--- config.mk ---
export PLATFORM = ihp-sg13g2
export DESIGN_NAME = phys_free_list
export DESIGN_NICKNAME = d
export VERILOG_FILES = /design/src/rtl/phys_free_list.sv
export SDC_FILE = /design/constraint.sdc
export NUM_CORES = 1
export LEC_CHECK = 0
export BUFFER_PORTS_ARGS = -buffer_cell sg13g2_buf_2
export CORE_MARGIN = 22
export CORE_UTILIZATION = 50
export CTS_CLUSTER_DIAMETER = 50
export CTS_CLUSTER_SIZE = 8
export DETAILED_ROUTE_END_ITERATION = 10
export GPL_ROUTABILITY_DRIVEN = 0
export PLACE_DENSITY = 0.74
export SLEW_MARGIN = 0
export SYNTH_ARGS = -nofsm -noshare
export SYNTH_HDL_FRONTEND = slang
export SYNTH_SLANG_ARGS = --single-unit
--- constraint.sdc ---
create_clock -name clk -period 3.1 [get_ports clk]
set_input_delay 0.31 -clock clk [delete_from_list [all_inputs] [get_ports clk]]
set_output_delay 0.31 -clock clk [all_outputs]
set_load 0.03 [all_outputs]
--- src/rtl/phys_free_list.sv ---
// Physical register free list: a circular FIFO of unallocated physical
// register indices. Rename pops from the head, commit pushes superseded
// registers at the tail. Phys reg 0 is hard-zero and never enters the list.
module phys_free_list #(
    parameter int PHYS_REG_BITS = 6,
    parameter int NUM_ARCH_REGS = 32,
    parameter int DEPTH         = 2**PHYS_REG_BITS - NUM_ARCH_REGS
) (
    input  logic                       clk,
    input  logic                       rst_n,
    input  logic                       alloc_req,
    output logic                       alloc_valid,
    output logic [PHYS_REG_BITS-1:0]   alloc_preg,
    input  logic                       free_req,
    input  logic [PHYS_REG_BITS-1:0]   free_preg,
    input  logic                       flush,
    output logic [$clog2(DEPTH):0]     count,
    output logic                       empty,
    output logic                       full,
    output logic                       overflow_err
);

    localparam int IDX_W = $clog2(DEPTH);
    localparam int PTR_W = IDX_W + 1;
    // With a power-of-two DEPTH this is exactly the pointer wrap bit.
    localparam logic [PTR_W-1:0] DEPTH_P = PTR_W'(DEPTH);

    logic [PHYS_REG_BITS-1:0] mem_q [DEPTH];
    logic [PTR_W-1:0]         head_q, head_d;
    logic [PTR_W-1:0]         tail_q, tail_d;
    logic                     ovf_q, ovf_d;
    logic [PTR_W-1:0]         count_w;
    logic                     do_pop;
    logic                     do_push;
    logic                     is_empty;
    logic                     is_full;

    // Occupancy and status flags derived purely from the pointers.
    always_comb begin
        count_w  = tail_q - head_q;
        is_empty = (count_w == '0);
        is_full  = (count_w == DEPTH_P);
    end

    assign count        = count_w;
    assign empty        = is_empty;
    assign full         = is_full;
    assign alloc_valid  = !is_empty;
    assign alloc_preg   = mem_q[head_q[IDX_W-1:0]];
    assign overflow_err = ovf_q;

    // Next-state pointer and error logic for pop, push and flush recovery.
    always_comb begin
        // NOTE: every always_comb output gets a default first so no path
        // through the block can leave it unassigned and infer a latch.
        do_pop  = 1'b0;
        do_push = 1'b0;
        ovf_d   = ovf_q;
        head_d  = head_q;
        tail_d  = tail_q;

        // A zero index is never a real free, so it neither pushes nor
        // counts as an overflow attempt.
        if (free_req && (free_preg != '0)) begin
            if (is_full) begin
                ovf_d = 1'b1;
            end else begin
                do_push = 1'b1;
            end
        end
        tail_d = tail_q + PTR_W'(do_push);

        if (flush) begin
            // Everything between the committed point and the new tail is
            // free again: the list becomes full behind the updated tail.
            head_d = tail_d ^ DEPTH_P;
        end else if (alloc_req && !is_empty) begin
            do_pop = 1'b1;
            head_d = head_q + 1'b1;
        end
    end

    // Pointer and sticky error registers.
    always_ff @(posedge clk or negedge rst_n) begin
        if (!rst_n) begin
            head_q <= '0;
            tail_q <= DEPTH_P;
            ovf_q  <= 1'b0;
        end else begin
            // NOTE: sequential state uses non-blocking assignments so every
            // register samples the pre-edge values of the others.
            head_q <= head_d;
            tail_q <= tail_d;
            ovf_q  <= ovf_d;
        end
    end

    // Index storage; reset preloads every non-architectural register.
    always_ff @(posedge clk or negedge rst_n) begin
        if (!rst_n) begin
            // NOTE: this memory is deliberately reset because its reset
            // contents are the initial free list, not don't-care data.
            for (int i = 0; i < DEPTH; i++) begin
                mem_q[i] <= PHYS_REG_BITS'(NUM_ARCH_REGS + i);
            end
        end else if (do_push) begin
            mem_q[tail_q[IDX_W-1:0]] <= free_preg;
        end
    end

endmodule

# --- Word-level counts from Yosys, hierarchy flattened ---
# Cells that the tools add are included.
word_totals:
  regBits: 205
  latch_bits: 0
  ramBits: 0
  romBits: 0
  out_inout_bits: 16
  mem_count: 0
classes:
  addsub: 3
  n_mul: 0
  div: 0
  n_lt_le_gt_ge: 3
  n_eq_ne: 1
  n_shift: 0
  muxes: 10
  bitwise: 3
  reduce_logical: 8
ops:
  columns: ["op", "n"]
  rows:
  - ["$bwmux W192", 1]
  - ["$bmux W6 S5", 1]
  - ["$demux W6 S5", 1]
  - ["$mux W6", 5]
  - ["$ge A6 B6 Y1 const B", 2]
  - ["$not A5 Y6", 2]
  - ["$add A6 B1 Y6", 1]
  - ["$add A6 B1 Y6 const B", 1]
  - ["$eq A6 B6 Y1 const B", 1]
  - ["$logic_not A6 Y1", 1]
  - ["$lt A6 B1 Y1 const B", 1]
  - ["$reduce_bool A6 Y1", 1]
  - ["$sub A6 B6 Y6", 1]
  - ["$logic_and A1 B1 Y1", 3]
  - ["$mux W1", 2]
  - ["$reduce_and A2 Y1", 1]
  - ["$reduce_bool A2 Y1", 1]
  - ["$logic_not A1 Y1", 1]
  - ["$not A1 Y1", 1]

# --- Depth between registers and ports, before layout ---
# Gate-level depths: netlist (run 1).
logic_depth:
  word_depth: 7
  ltp_mapped: 12

# --- Worst setup path before layout (run 1) ---
# No wires, ideal clock.
synth_path:
  kind: "reg-to-reg"
  startpoint: "register head_q[0]"
  endpoint: "register mem_q[150] (netlist bit)"
  setup_ns: 0.122
  arrival_ns: 1.600
  required_time_ns: 2.978
  slack_ns: 1.378
  path_stages_with_launch: 12
  period_less_slack_ns: 1.722
  cell_sequence: "dfrbpq_1 > buf_8 > nor2b_2 > nand3_1 > buf_4 > a21o_1 > a22oi_1 > a221oi_1 > buf_4 > buf_8 > nor4_2 > mux2_1"
synth_via:
  elab_chain_cells: 4
synth_rtl:
  columns: ["item", "line_no", "text"]
  rows:
  - ["start, declared", "29", "logic [PTR_W-1:0] head_q, head_d;"]
  - ["start signal, assigned", "86", "head_q <= '0;"]
  - ["start signal, assigned", "92", "head_q <= head_d;"]
  - ["$sub A6 B6 Y6", "40", "count_w = tail_q - head_q;"]
  - ["$eq A6 B6 Y1", "42", "is_full = (count_w == DEPTH_P);"]
  - ["$mux W1", "65", "if (is_full) begin"]
  - ["$mux W1", "64", "if (free_req && (free_preg != '0)) begin"]
  - ["end signal, assigned by index", "104", "mem_q[i] <= PHYS_REG_BITS'(NUM_ARCH_REGS + i);"]
  - ["end signal, assigned by index", "107", "mem_q[tail_q[IDX_W-1:0]] <= free_preg;"]
  - ["end, declared", "28", "logic [PHYS_REG_BITS-1:0] mem_q [DEPTH];"]
# Every way passes these cells.
# A chain may end at the register's enable or synchronous reset.

# --- Worst setup path in the final report (run 1) ---
layout_path:
  startpoint: "register head_q[0]"
  endpoint: "output port alloc_preg[3]"
layout_via:
  elab_chain_cells: 4
layout_rtl:
  columns: ["item", "line_no", "text"]
  rows:
  - ["$not A5 Y6 (not written as such)", "49", "assign alloc_preg = mem_q[head_q[IDX_W-1:0]];"]
  - ["$bmux W6 S5", "49", null]
  - ["$mux W6 (not written as such) (2 in a row)", "49", null]
  - ["end, declared", "13", "output logic [PHYS_REG_BITS-1:0] alloc_preg,"]
# Every way passes these cells. The select of a mux whose other input is x is not followed.

==> results of run 1 <==
path summary, 6_finish.rpt:
path | cells past startpoint | slack [ns] | end
max in group asynchronous | 5 | 1.80 | mem_q[14]$_DFFE_PN1P_
worst max-delay path | 8 | 0.45 | alloc_preg[3]
worst max register to register | 9 | 0.61 | mem_q[180]$_DFFE_PN1P_
worst min-delay path | 2 | 0.27 | mem_q[74]$_DFFE_PN0P_
worst min register to register | 1 | 0.31 | tail_q[5]$_DFF_PN1_
min in group asynchronous | 1 | 0.29 | mem_q[120]$_DFFE_PN1P_
through the flow:
step / total power, mW / setup WS, ns / std cells
3_3_place_gp: 9.16 / 0.737 / 838
5_1_grt: 12.4 / 0.303 / 889
6_report: 12.0 / 0.452 / 889
4_1_cts: 12.0 / 0.432 / 889
3_5_place_dp: 9.29 / 0.650 / 838
2_1_floorplan: 8.33 / 1.38 / 776
state kept, by name, summed over array words and instances, names as in the netlist:
signal        flops
overflow_err      1
mem_q           192
tail_q            6
head_q            6
cell families after synthesis:
group | after synthesis
xor+xnor | 15
compound gates | 41
flops | 205
simple gates | 153
buf+inv | 106
mux | 256
worst max-delay path, cell delays in order (launching register included):
cell and delay [ns]:
dfrbpq_1 0.24, buf_1 0.20, buf_1 0.35, buf_1 0.41, mux4_1 0.32, mux4_1 0.27, nand2_1 0.07, o21ai_1 0.06
buf_2 0.13
placed cells by master (no fill, tap or decap), types with 2 or more instances in the layout:
| cell | count |
|---|---|
| mux4_1 | 54 |
| nor2_2 | 8 |
| buf_1 | 103 |
| inv_1 | 39 |
| nor2b_1 | 19 |
| buf_16 | 34 |
| nor2_1 | 16 |
| xor2_1 | 7 |
| dfrbpq_1 | 205 |
| o21ai_1 | 17 |
| nor3_2 | 8 |
| buf_8 | 9 |
| and2_1 | 11 |
| a21oi_1 | 13 |
| nand3_1 | 21 |
| or4_1 | 12 |
| a21o_1 | 8 |
| nor4_2 | 10 |
| nor3_1 | 5 |
| and4_1 | 2 |
| xnor2_1 | 8 |
| nor4_1 | 2 |
| nand4_1 | 12 |
| nand2_1 | 15 |
| inv_2 | 4 |
| mux2_1 | 202 |
| nand3b_1 | 2 |
| buf_2 | 29 |
| nand2b_1 | 7 |
per-layer routing:
layer,wire length (microns),part of all wire
Metal5,3,0.000084
Metal4,635,0.018
Metal3,16000,0.45
Metal2,18900,0.53
final cells by class:
class,instances,share of cell area
inverters,36,0.00930
flip-flops and latches,205,0.477
repair buffers,132,0.0480
multi-input cells,465,0.380
clock buffers,43,0.0833
clock inverters,8,0.00267
power breakdown:
part           switching [mW]  internal (mW)  total (mW)
logic                    1.68           1.93        3.61
registers               0.454           5.22        5.68
clock network           0.845           1.81        2.66
total                    2.98           8.97        12.0
==> flow_results.org, run 1 <==
** Run status
- Run status :: finished, final reports clean

** CTS
- Num CTS Buffers :: 38
- In this run the number of H-tree levels came out at 3.
- CTS saw 205 sinks.
- Clock transition at the registers of the reported paths :: 0.02 ns
- Insertion delay of the later-clocked pin in the worst-skew pair :: 0.29 ns
- Total setup buffers inserted after CTS :: 0
- Maximum buffer depth of the clock tree :: 3
- After clock tree synthesis, the flow added hold-fix buffers numbering 0.
- CTS placed an instance of buf_8 at the clock tree root.
- TritonCTS built the clock tree.
- Post-CTS repair changed the size of 0 cells.

** Timing
- Setup repair after global routing left no endpoint under its margin.
- The final hold violation count is 0.
- Crit path time final :: 2.65 ns
- Summed over all failing endpoints, the final setup total negative slack is 0 ns.
- For the final database, setup skew stands at 0.00531 ns.
- For the pin with the worst max-slew slack, the measured transition is 0.611 ns.
- The max-fanout violation count was 0.
- Final hold analysis gives a worst-case slack of 0.267 ns.
- The number of slew-limit violations in the final report was 0.
- Count of final setup violators :: 0
- Based on the critical path, the design can be clocked at up to 378 MHz.
- In this run the tightest slew margin relative to its limit is 0.756.
- Crit share post-route :: 0.854

** Floorplan
- Measured along the y axis, the die boundary spans 238 microns.
- Number of I/O pins :: 27
- Row generation in the floorplan step produced 51 rows.
- The die is 238 microns wide.
- Well Taps :: 0
- Area of the die :: 56800 sq um
- Area of the core :: 37400 sq um
- For this configuration, the core starts out at a cell density of 0.505.

** Yosys
- Dominant cells by area after synthesis :: dfrbpq_1, mux2_1, mux4_1, buf_1, nor4_2
- Synthesized-area fraction occupied by and/or/nand/nor cells :: 0.0875
- Xor-xnor portion of the synthesized cell area :: 0.0115
- Dominant cell by count in the synthesized netlist :: dfrbpq_1
- Yosys top cell area share :: 0.532
- Main combinational cell family by area after synthesis :: multiplexers
- Counting every instance in the synthesized netlist gives 776.
- Register bit total from synthesis :: 205
- Number of nets in the synthesized netlist :: 787
- Post-synthesis sequential area ratio :: 0.532
- The number of different library cells used by synthesis comes to 34.
- After synthesis, the most frequently instantiated cells are dfrbpq_1, mux2_1, buf_1.
- Post-synthesis area per instance :: 24.3 sq um
- Cell taking the most area after synthesis :: dfrbpq_1
- The cell area that synthesis handed to floorplanning was 18900 sq um.
- Multiplexer area fraction after synthesis :: 0.303
- Most used flip-flop cell after synthesis :: dfrbpq_1
- For this run, the number of Yosys warnings is 1.
- Synthesized-area fraction occupied by ao, oa, aoi and oai cells :: 0.0219

** Routing
- Total via count after detailed routing :: 6610
- The first detailed-routing pass ran for 4 iterations.
- Per-cell routed wire length :: 40.0 microns
- Post-detailed-route DRC marker count :: 0
- For this block, the routed nets add up to 35600 microns of wire.
- After the first detailed-routing iteration, the DRC count stood at 374.
- Antenna viol nets, final :: 0
- Via density :: 7.44

** Critical path
- The most critical setup path has its startpoint at head_q[0]$_DFFE_PN0P_.
- At the worst endpoint, the arrival time is 2.34 ns.
- The critical path in this run is classified as flop to primary output.
- STA classifies the critical path endpoint as a primary output.
- Required time of the critical path :: 2.79 ns
- Beginning of the worst register-to-register path :: head_q[0]$_DFFE_PN0P_
- In this run the worst path has a maximum fanout of 8.
- Crit start category :: flop

** Global routing
- Routing usage on Metal3 :: 0.130
- Metal2 GRT Util :: 0.207
- Largest net degree at the start of global routing :: 9
- Via count of the first global-routing pass :: 7132
- In the global route stage, overall resource usage came out at 0.0826.
- In the global route stage, Metal4 resource usage came out at 0.00122.
- Initial antenna violation count :: 0
- The first global-routing pass estimated 54800 microns of wire.
- GR Overflow Total :: 0
- The layer flagged by global routing as most heavily used is Metal2.

** Final layout
- Compared with the post-synthesis result, the final layout area differs by 11.7%.
- Count of fill cells added during filler insertion :: 1817
- The repair_antennas step left the layout with diodes totalling 0.
- Final core occ :: 0.563
- Summing all multi-input logic gate instances after layout gives 8010 sq um.
- Fraction of layout instances using a drive strength above 1 :: 0.118
- The finished cells cover 21100 sq um.
- Registers take 10000 sq um.
- NumNets Final :: 889

** Power and ir drop
- Across the VDD grid, the largest voltage drop is 7.60 mV.
- The analysis attributes to cell leakage a power of 1180 nW.
- Dividing total power by cell area gives a power density of 567 nW/um^2.

** Min path
- In this run the most critical hold path is launched from free_preg[2].
- Path class of the lowest-slack min-delay path :: input port to flop

** Placed design
- Once placement finished, the instance area stood at 19300 sq um.
- Port Buffers :: 26
- Half-perimeter wire length after placement :: 26100 microns

** Run
- Count of max-cap constraint violations :: 0
No activity file was read; power rests on OpenSTA's default activity.
==> run 2, diff against run 1 <==
--- a/config.mk
+++ b/config.mk
@@ -5,7 +5,7 @@
 export SDC_FILE = /design/constraint.sdc
 export NUM_CORES = 1
 export LEC_CHECK = 0
-export BUFFER_PORTS_ARGS = -buffer_cell sg13g2_buf_2
+export BUFFER_PORTS_ARGS = -buffer_cell sg13g2_buf_4
 export CORE_MARGIN = 22
 export CORE_UTILIZATION = 50
 export CTS_CLUSTER_DIAMETER = 50
==> run 2 against run 1 <==
Net effect: hold slack lost 0.059 ns; clock power shrank 16%; die area is the same; critical path type unchanged; highest routed layer unchanged.
==> flow_results.org, run 2 (synthesis results as in run 1) <==
** Run status
- The flow ran to the end, and the final reports show no timing, DRC or antenna violations.

** Routing
- Detailed routing inserted a total of 6671 vias.
- Summed over all nets, wire length on Metal3 after detailed routing comes to 15800 microns.
- First-pass iteration count of the detailed router :: 4
- The detailed router put a total of 18300 microns of wire on Metal2.
- After detailed routing, the average wire length per cell comes to 39.7 microns.
- Antenna viol nets, final :: 0
- Initial detailed-routing violation count :: 337
- For this run, design rule violations remaining after detail routing come to 0.
- The routed design uses 991 microns of Metal4 wire.
- Overall routed net length :: 35100 microns
- Via density :: 7.56

** CTS
- # H-tree levels :: 2
- Num CTS Buffers :: 33
- Post-cts repair resize count :: 0
- CTS tree :: built
- After clock tree synthesis, the clock-pin slew on the worst setup and hold paths is 0.03 ns.
- After clock tree synthesis, the flow added hold-fix buffers numbering 0.
- Maximum buffer depth of the clock tree :: 3
- Insertion delay of the later-clocked pin in the worst-skew pair :: 0.30 ns
- Clock tree synthesis found a total of 205 sinks.
- Once the clock tree was built, the setup fixing pass inserted 0 buffers.
- CTS Root Cell :: buf_8

** Critical path
- Data arrival at the endpoint of the critical path :: 2.58 ns
- At the worst endpoint, the required time is 2.79 ns.
- The worst setup path is of the flop to primary output kind.
- STA classifies the critical path startpoint as a flop.
- STA classifies the critical path endpoint as a primary output.
- Of all nets on the critical path, the largest fanout is 8.

** Power and ir drop
- Total power divided by cell area :: 558 nW/um^2
- Of the total power, registers draw 0.488.
- In this run the power spent charging and discharging nets is 2.93 mW.
- Static power due to leakage :: 1190 nW
- The internal portion of the total power is 8.72 mW.
- Total power after layout :: 11.6 mW
- Worst ir drop on vdd :: 6.39 mV
- Combinational share of power :: 0.320
- Net switching share of the total power :: 0.251
- The share of total power dissipated in the clock network is 0.192.

** Min path
- Path class of the lowest-slack min-delay path :: input port to asynchronous set/reset pin

** Run
- Max-cap violations in this run came to 0.

** Final layout
- NumNets Final :: 886
- Number of diodes added for antenna fixing :: 0
- In the final layout, the registers with the most flip-flops are mem_q (192), head_q (6), tail_q (6).
- The count of cells in the finished layout, fillers not included, comes to 882.
- In the final layout, the share of cells above drive strength 1 is 0.105.
- Counting flops per register, the top entry is mem_q.
- Count of fill cells added during filler insertion :: 1813
- Layout overhead on the synthesized area :: 10.7%
- Max FFs per register :: 192
- Leaving out fill and tap cells, the most frequent cell in the layout is dfrbpq_1.
- Most frequent cells in the layout :: dfrbpq_1, mux2_1, buf_1

** Global routing
- Initial antenna violation count :: 0
- Entering global routing, the biggest net connects 9 pins.
- The first global-routing pass estimated 54200 microns of wire.
- Aggregate global-route resource usage :: 0.0812
- After global routing the overflow that remains totals 0.
- Via count of the first global-routing pass :: 7176

** Timing
- Clock skew on the completed layout was measured at 0.0121 ns.
- Pins over their fanout limit :: 0
- Total Neg Setup Slack :: 0 ns
- Of the available clock period, the critical path in the final layout requires 0.933.
- At the pin with the least slew margin, the transition time is 0.553 ns.
- Maximum clock rate :: 346 MHz
- Crit path time final :: 2.89 ns
- Setup slack closes at 0.207 ns.
- The number of slew-limit violations in the final report came to 0.
- Number of hold-slack violations in the final timing report :: 0
- Setup repair after global routing missed its margin :: false
- The worst pin sits at a relative slew slack of 0.779.
- Setup violations remaining at the end of the flow were counted as 0.

** Placed design
- In this run the tool buffered the top-level ports with 26 buffer cells.
- Setup slack after placement :: 0.541 ns
- Half-perimeter wire length after placement :: 26000 microns
- Number of cells in the design after placement :: 840

** Floorplan
- Die span in y :: 238 microns
- The floorplan has 51 rows.
- The die covers 56800 sq um.
- The die is 238 microns wide.
- The flow inserted 0 tap cells.
- Pin placement for this block handled 27 I/O pins.
- For this configuration, the core starts out at a cell density of 0.505.
- After floorplanning, the core was sized to cover 37400 sq um.
[run 2: changes by cell type in the layout (fill, tap and decap cells not counted)]
cell / before / now
buf_1: 103 / 107
inv_4: 1 / 2
inv_2: 4 / 2
inv_1: 39 / 40
buf_8: 9 / 6
buf_16: 34 / 28
buf_2: 29 / 1
buf_4: 0 / 26
[run 2: through the flow]
stage                     hold WS (ns)  instance area (sq um)   util
final                            0.208                  20900  0.558
after detailed placement         0.297                  19400  0.519
after CTS                        0.198                  20900  0.558
after global placement           0.297                  19400  0.519
after global routing             0.184                  20900  0.558
after floorplan                  0.281                  18900      -
[run 2: worst paths after layout]
path | startpoint | end | slack [ns] | depth (start not counted)
min reg2reg | tail_q[5]$_DFF_PN1_ | tail_q[5]$_DFF_PN1_ | 0.31 | 1
max reg2reg | head_q[0]$_DFFE_PN0P_ | mem_q[150]$_DFFE_PN0P_ | 0.53 | 9
min in group clk | free_preg[0] | mem_q[30]$_DFFE_PN0P_ | 0.24 | 2
min | rst_n | mem_q[84]$_DFFE_PN1P_ | 0.21 | 1
max in group asynchronous | rst_n | mem_q[19]$_DFFE_PN0P_ | 1.83 | 5
max | head_q[0]$_DFFE_PN0P_ | alloc_preg[4] | 0.21 | 7
[run 2: layout make-up]
class,instances,area (sq um),area share
Clock buffer,34,1410,0.0676
Clock inverter,8,58.1,0.00278
Inverter,36,196,0.00939
Multi-Input combinational cell,465,8010,0.383
Sequential cell,205,10000,0.481
Timing Repair Buffer,134,1160,0.0557
[run 2: worst max-delay path: stages, from the launching register on]
cell and delay (ns):
dfrbpq_1 0.28, buf_1 0.36, buf_1 0.40, buf_1 0.38
mux4_1 0.31, mux4_1 0.20, o21ai_1 0.18, buf_4 0.18
[run 2: metal layers]
metal / vias up / GRT usage / share of wire
Metal5: - / 0 / 0.00091
Metal2: 3249 / 0.204 / 0.52
Metal1: 3242 / - / -
Metal4: 4 / 0.000382 / 0.028
Metal3: 176 / 0.129 / 0.45
[run 2: power groups by stage]
stage | Sequential, mW | Combinational [mW] | Clock (mW)
finish | 5.68 | 3.72 | 2.24
global route | 5.77 | 3.99 | 2.33
CTS | 5.68 | 3.73 | 2.24
detailed placement | 5.70 | 3.70 | 0
global placement | 5.66 | 3.62 | 0
floorplan | 5.50 | 2.82 | 0
==> run 3, diff against run 2 <==
--- a/config.mk
+++ b/config.mk
@@ -6,7 +6,7 @@
 export NUM_CORES = 1
 export LEC_CHECK = 0
 export BUFFER_PORTS_ARGS = -buffer_cell sg13g2_buf_4
-export CORE_MARGIN = 22
+export CORE_MARGIN = 20
 export CORE_UTILIZATION = 50
 export CTS_CLUSTER_DIAMETER = 50
 export CTS_CLUSTER_SIZE = 8
==> constraint.sdc (replaced) <==
create_clock -name clk -period 3.5 [get_ports clk]
set_input_delay 0.35 -clock clk [delete_from_list [all_inputs] [get_ports clk]]
set_output_delay 0.35 -clock clk [all_outputs]
set_load 0.03 [all_outputs]
==> run 3 against run 2 <==
Net effect: clock skew shrank 0.0061 ns; die area shrank 3.3%; register-to-register slack improved by 0.46 ns; first-iteration DRC count rose by 4.2%; sequential cell count is the same; routed wire length grew 1.3%; critical path depth is the same; total power decreased by 7.6%; via count is 0.97% higher; cell count grew 1.7%; combinational power shrank 12%; non-clock buffer count increased by 1; critical path type unchanged; largest power group unchanged; highest routed layer is now Metal4.
==> flow_results.org, run 3 (synthesis results as in run 1) <==
** Global routing
- In the global route stage, overall resource usage came out at 0.0865.
- Initial antenna violation count :: 0
- Largest net degree at the start of global routing :: 9
- Via count of the first global-routing pass :: 7283
- After global routing the overflow that remains totals 0.
- Wire length of the first global-routing pass :: 54800 microns

** Timing
- Clock skew on the completed layout was measured at 0.00605 ns.
- Pins over their fanout limit :: 0
- Setup repair after global routing missed its margin :: false
- Crit share post-route :: 0.835
- Maximum clock rate :: 342 MHz
- Slew @ Worst Pin :: 0.600 ns
- Summed over all failing endpoints, the final setup total negative slack is 0 ns.
- Crit path time final :: 2.92 ns
- Count of final setup violators :: 0
- Least setup slack across all paths after layout :: 0.576 ns
- Number of hold-slack violations in the final timing report :: 0
- The number of slew-limit violations in the final report came to 0.
- Measured against its own limit, the worst slew margin works out to 0.761.

** Critical path
- The worst register-to-register path ends at head_q[1]$_DFFE_PN0P_.
- For this run, the slowest stage of the critical path takes 0.41 ns.
- The startpoint identified for the worst register-to-register timing path is head_q[0]$_DFFE_PN0P_.
- The worst register-to-register path has a depth of 11.
- Together, buffers and inverters on the worst path number 4.
- Cell occurring most often along the worst timing path :: buf_1
- Traced cell by cell, the critical path runs through buf_1 -> buf_1 -> buf_1 -> mux4_1 -> mux4_1 -> o21ai_1 -> buf_4.
- STA puts the critical path data required time at 3.15 ns.
- The critical path starts at head_q[0]$_DFFE_PN0P_.
- For the worst setup path, the data arrival time is 2.57 ns.
- STA classifies the critical path startpoint as a flop.
- Top cell family by delay on the critical path :: buffers and inverters
- In this run the register-to-register setup slack is 0.99 ns.
- Of all nets on the critical path, the largest fanout is 8.
- Endpoint of the worst setup timing path :: alloc_preg[1]
- Number of logic stages on the critical path including buffering :: 7
- The critical path is of the flop to primary output type.
- Critical path capture point type :: primary output
- The slowest stage of the critical path belongs to the cell buf_1.

** CTS
- Insertion delay of the later-clocked pin in the worst-skew pair :: 0.29 ns
- CTS tree :: built
- CTS Root Cell :: buf_8
- TritonCTS created 39 clock buffers.
- Maximum buffer depth of the clock tree :: 3
- In this run, post-CTS repair resized a total of 0 instances.
- Count of hold-fix buffers inserted at cts :: 0
- Counting every sink on the clock net gives 205.
- Buffers added to address setup during post-CTS repair amount to 0.
- # H-tree levels :: 3
- Clock transition at the registers of the reported paths :: 0.02 ns

** Placed design
- Number of cells in the design after placement :: 841
- The HPWL after detailed placement is 26200 microns.
- Port buffering added 26 buffers.
- Before CTS, the worst setup slack after placement is 0.856 ns.

** Power and ir drop
- The share of total power dissipated in the clock network is 0.226.
- Total power divided by cell area :: 505 nW/um^2
- VDD sags by at most 5.28 mV.
- Of the total power, the share spent switching nets is 0.247.
- The share of total power dissipated in combinational logic is 0.306.
- Static power due to leakage :: 1130 nW
- P_sw :: 2.66 mW
- Of the total power, registers draw 0.469.
- Internal :: 8.10 mW

** Floorplan
- Area of the core :: 36700 sq um
- Pin placement for this block handled 27 I/O pins.
- In this run the vertical extent of the chip is 234 microns.
- Across the placement rows, the number of tap cells is 0.
- The initialized floorplan defines 50 standard-cell rows.
- The die is 234 microns wide.
- For this configuration, the core starts out at a cell density of 0.515.
- The die covers 54900 sq um.

** Routing
- Total via count after detailed routing :: 6736
- In the routed layout, each cell is associated on average with a via count of 7.51.
- Dividing the detail-routed wire length by the instance count gives 39.6 microns.
- The pre-antenna-repair detailed-routing pass consisted of 4 iterations.
- Antenna viol nets, final :: 0
- The detailed router finished its first iteration with 351 violations.
- Overall routed net length :: 35500 microns
- Post-detailed-route DRC marker count :: 0

** Final layout
- Reg with most FFs :: mem_q
- Fraction of layout instances using a drive strength above 1 :: 0.118
- Layout overhead on the synthesized area :: 12.9%
- The library cell used most frequently in the layout, excluding fill and tap cells, is dfrbpq_1.
- In the layout the commonest cells are dfrbpq_1, mux2_1, buf_1.
- Non-filler instance count after layout :: 897
- Number of diodes added for antenna fixing :: 0
- Max FFs per register :: 192
- The net count of the finished layout is 893.
- Registers with the most flip-flops :: mem_q (192), head_q (6), tail_q (6)

** Run status
- The flow ran to the end, and the final reports show no timing, DRC or antenna violations.

** Run
- Count of max-cap constraint violations :: 0

** Min path
- Path class of the lowest-slack min-delay path :: input port to flop
- Hold-critical path depth :: 2
==> run 3: cell count changes in the layout (fill, tap and decap cells not counted), sizes merged <==
| cell | previous run | this run |
|---|---|---|
| buf | 168 | 182 |
| inv | 44 | 45 |
==> run 3: power groups by stage <==
| stage | registers (mW) | clock network, mW | logic, mW |
|---|---|---|---|
| floorplan | 4.87 | 0 | 2.50 |
| global placement | 5.00 | 0 | 3.22 |
| detailed placement | 5.06 | 0 | 3.27 |
| CTS | 5.04 | 2.43 | 3.30 |
| global route | 5.12 | 2.52 | 3.52 |
| finish | 5.05 | 2.43 | 3.29 |
==> run 3: metal layers <==
metal / GRT usage / up-vias / part of all wire / wire length (microns)
Metal1: - / 3262 / - / -
Metal2: 0.210 / 3321 / 0.51 / 18100
Metal3: 0.139 / 153 / 0.45 / 16100
Metal4: 0.00536 / 0 / 0.037 / 1300
Metal5: 0 / - / 0 / 0
==> run 3: cell type report <==
| cell class | count | area, sq um |
|---|---|---|
| timing repair buffer | 135 | 1170 |
| multi-input combinational | 465 | 8010 |
| clock buffer | 47 | 1830 |
| sequential | 205 | 10000 |
| inverter | 36 | 196 |
| fill | 1719 | 15300 |
| clock inverter | 9 | 59.9 |
==> run 3: worst min-delay path by stage <==
stage / start / end
detailed placement: tail_q[5]$_DFF_PN1_ / tail_q[5]$_DFF_PN1_
finish: free_preg[1] / mem_q[67]$_DFFE_PN0P_
CTS: free_preg[3] / mem_q[159]$_DFFE_PN0P_
global route: free_preg[1] / mem_q[67]$_DFFE_PN0P_
global placement: mem_q[64]$_DFFE_PN1P_ / mem_q[64]$_DFFE_PN1P_
floorplan: tail_q[5]$_DFF_PN1_ / tail_q[5]$_DFF_PN1_
==> run 3: per-stage QoR <==
step	utilization	hold slack, ns	power, mW	area [sq um]
after detailed placement	0.530	0.310	8.33	19400
after floorplan	-	0.281	7.37	18900
after global placement	0.530	0.308	8.22	19400
final	0.581	0.285	10.8	21300
after global routing	0.581	0.269	11.2	21300
after CTS	0.581	0.271	10.8	21300
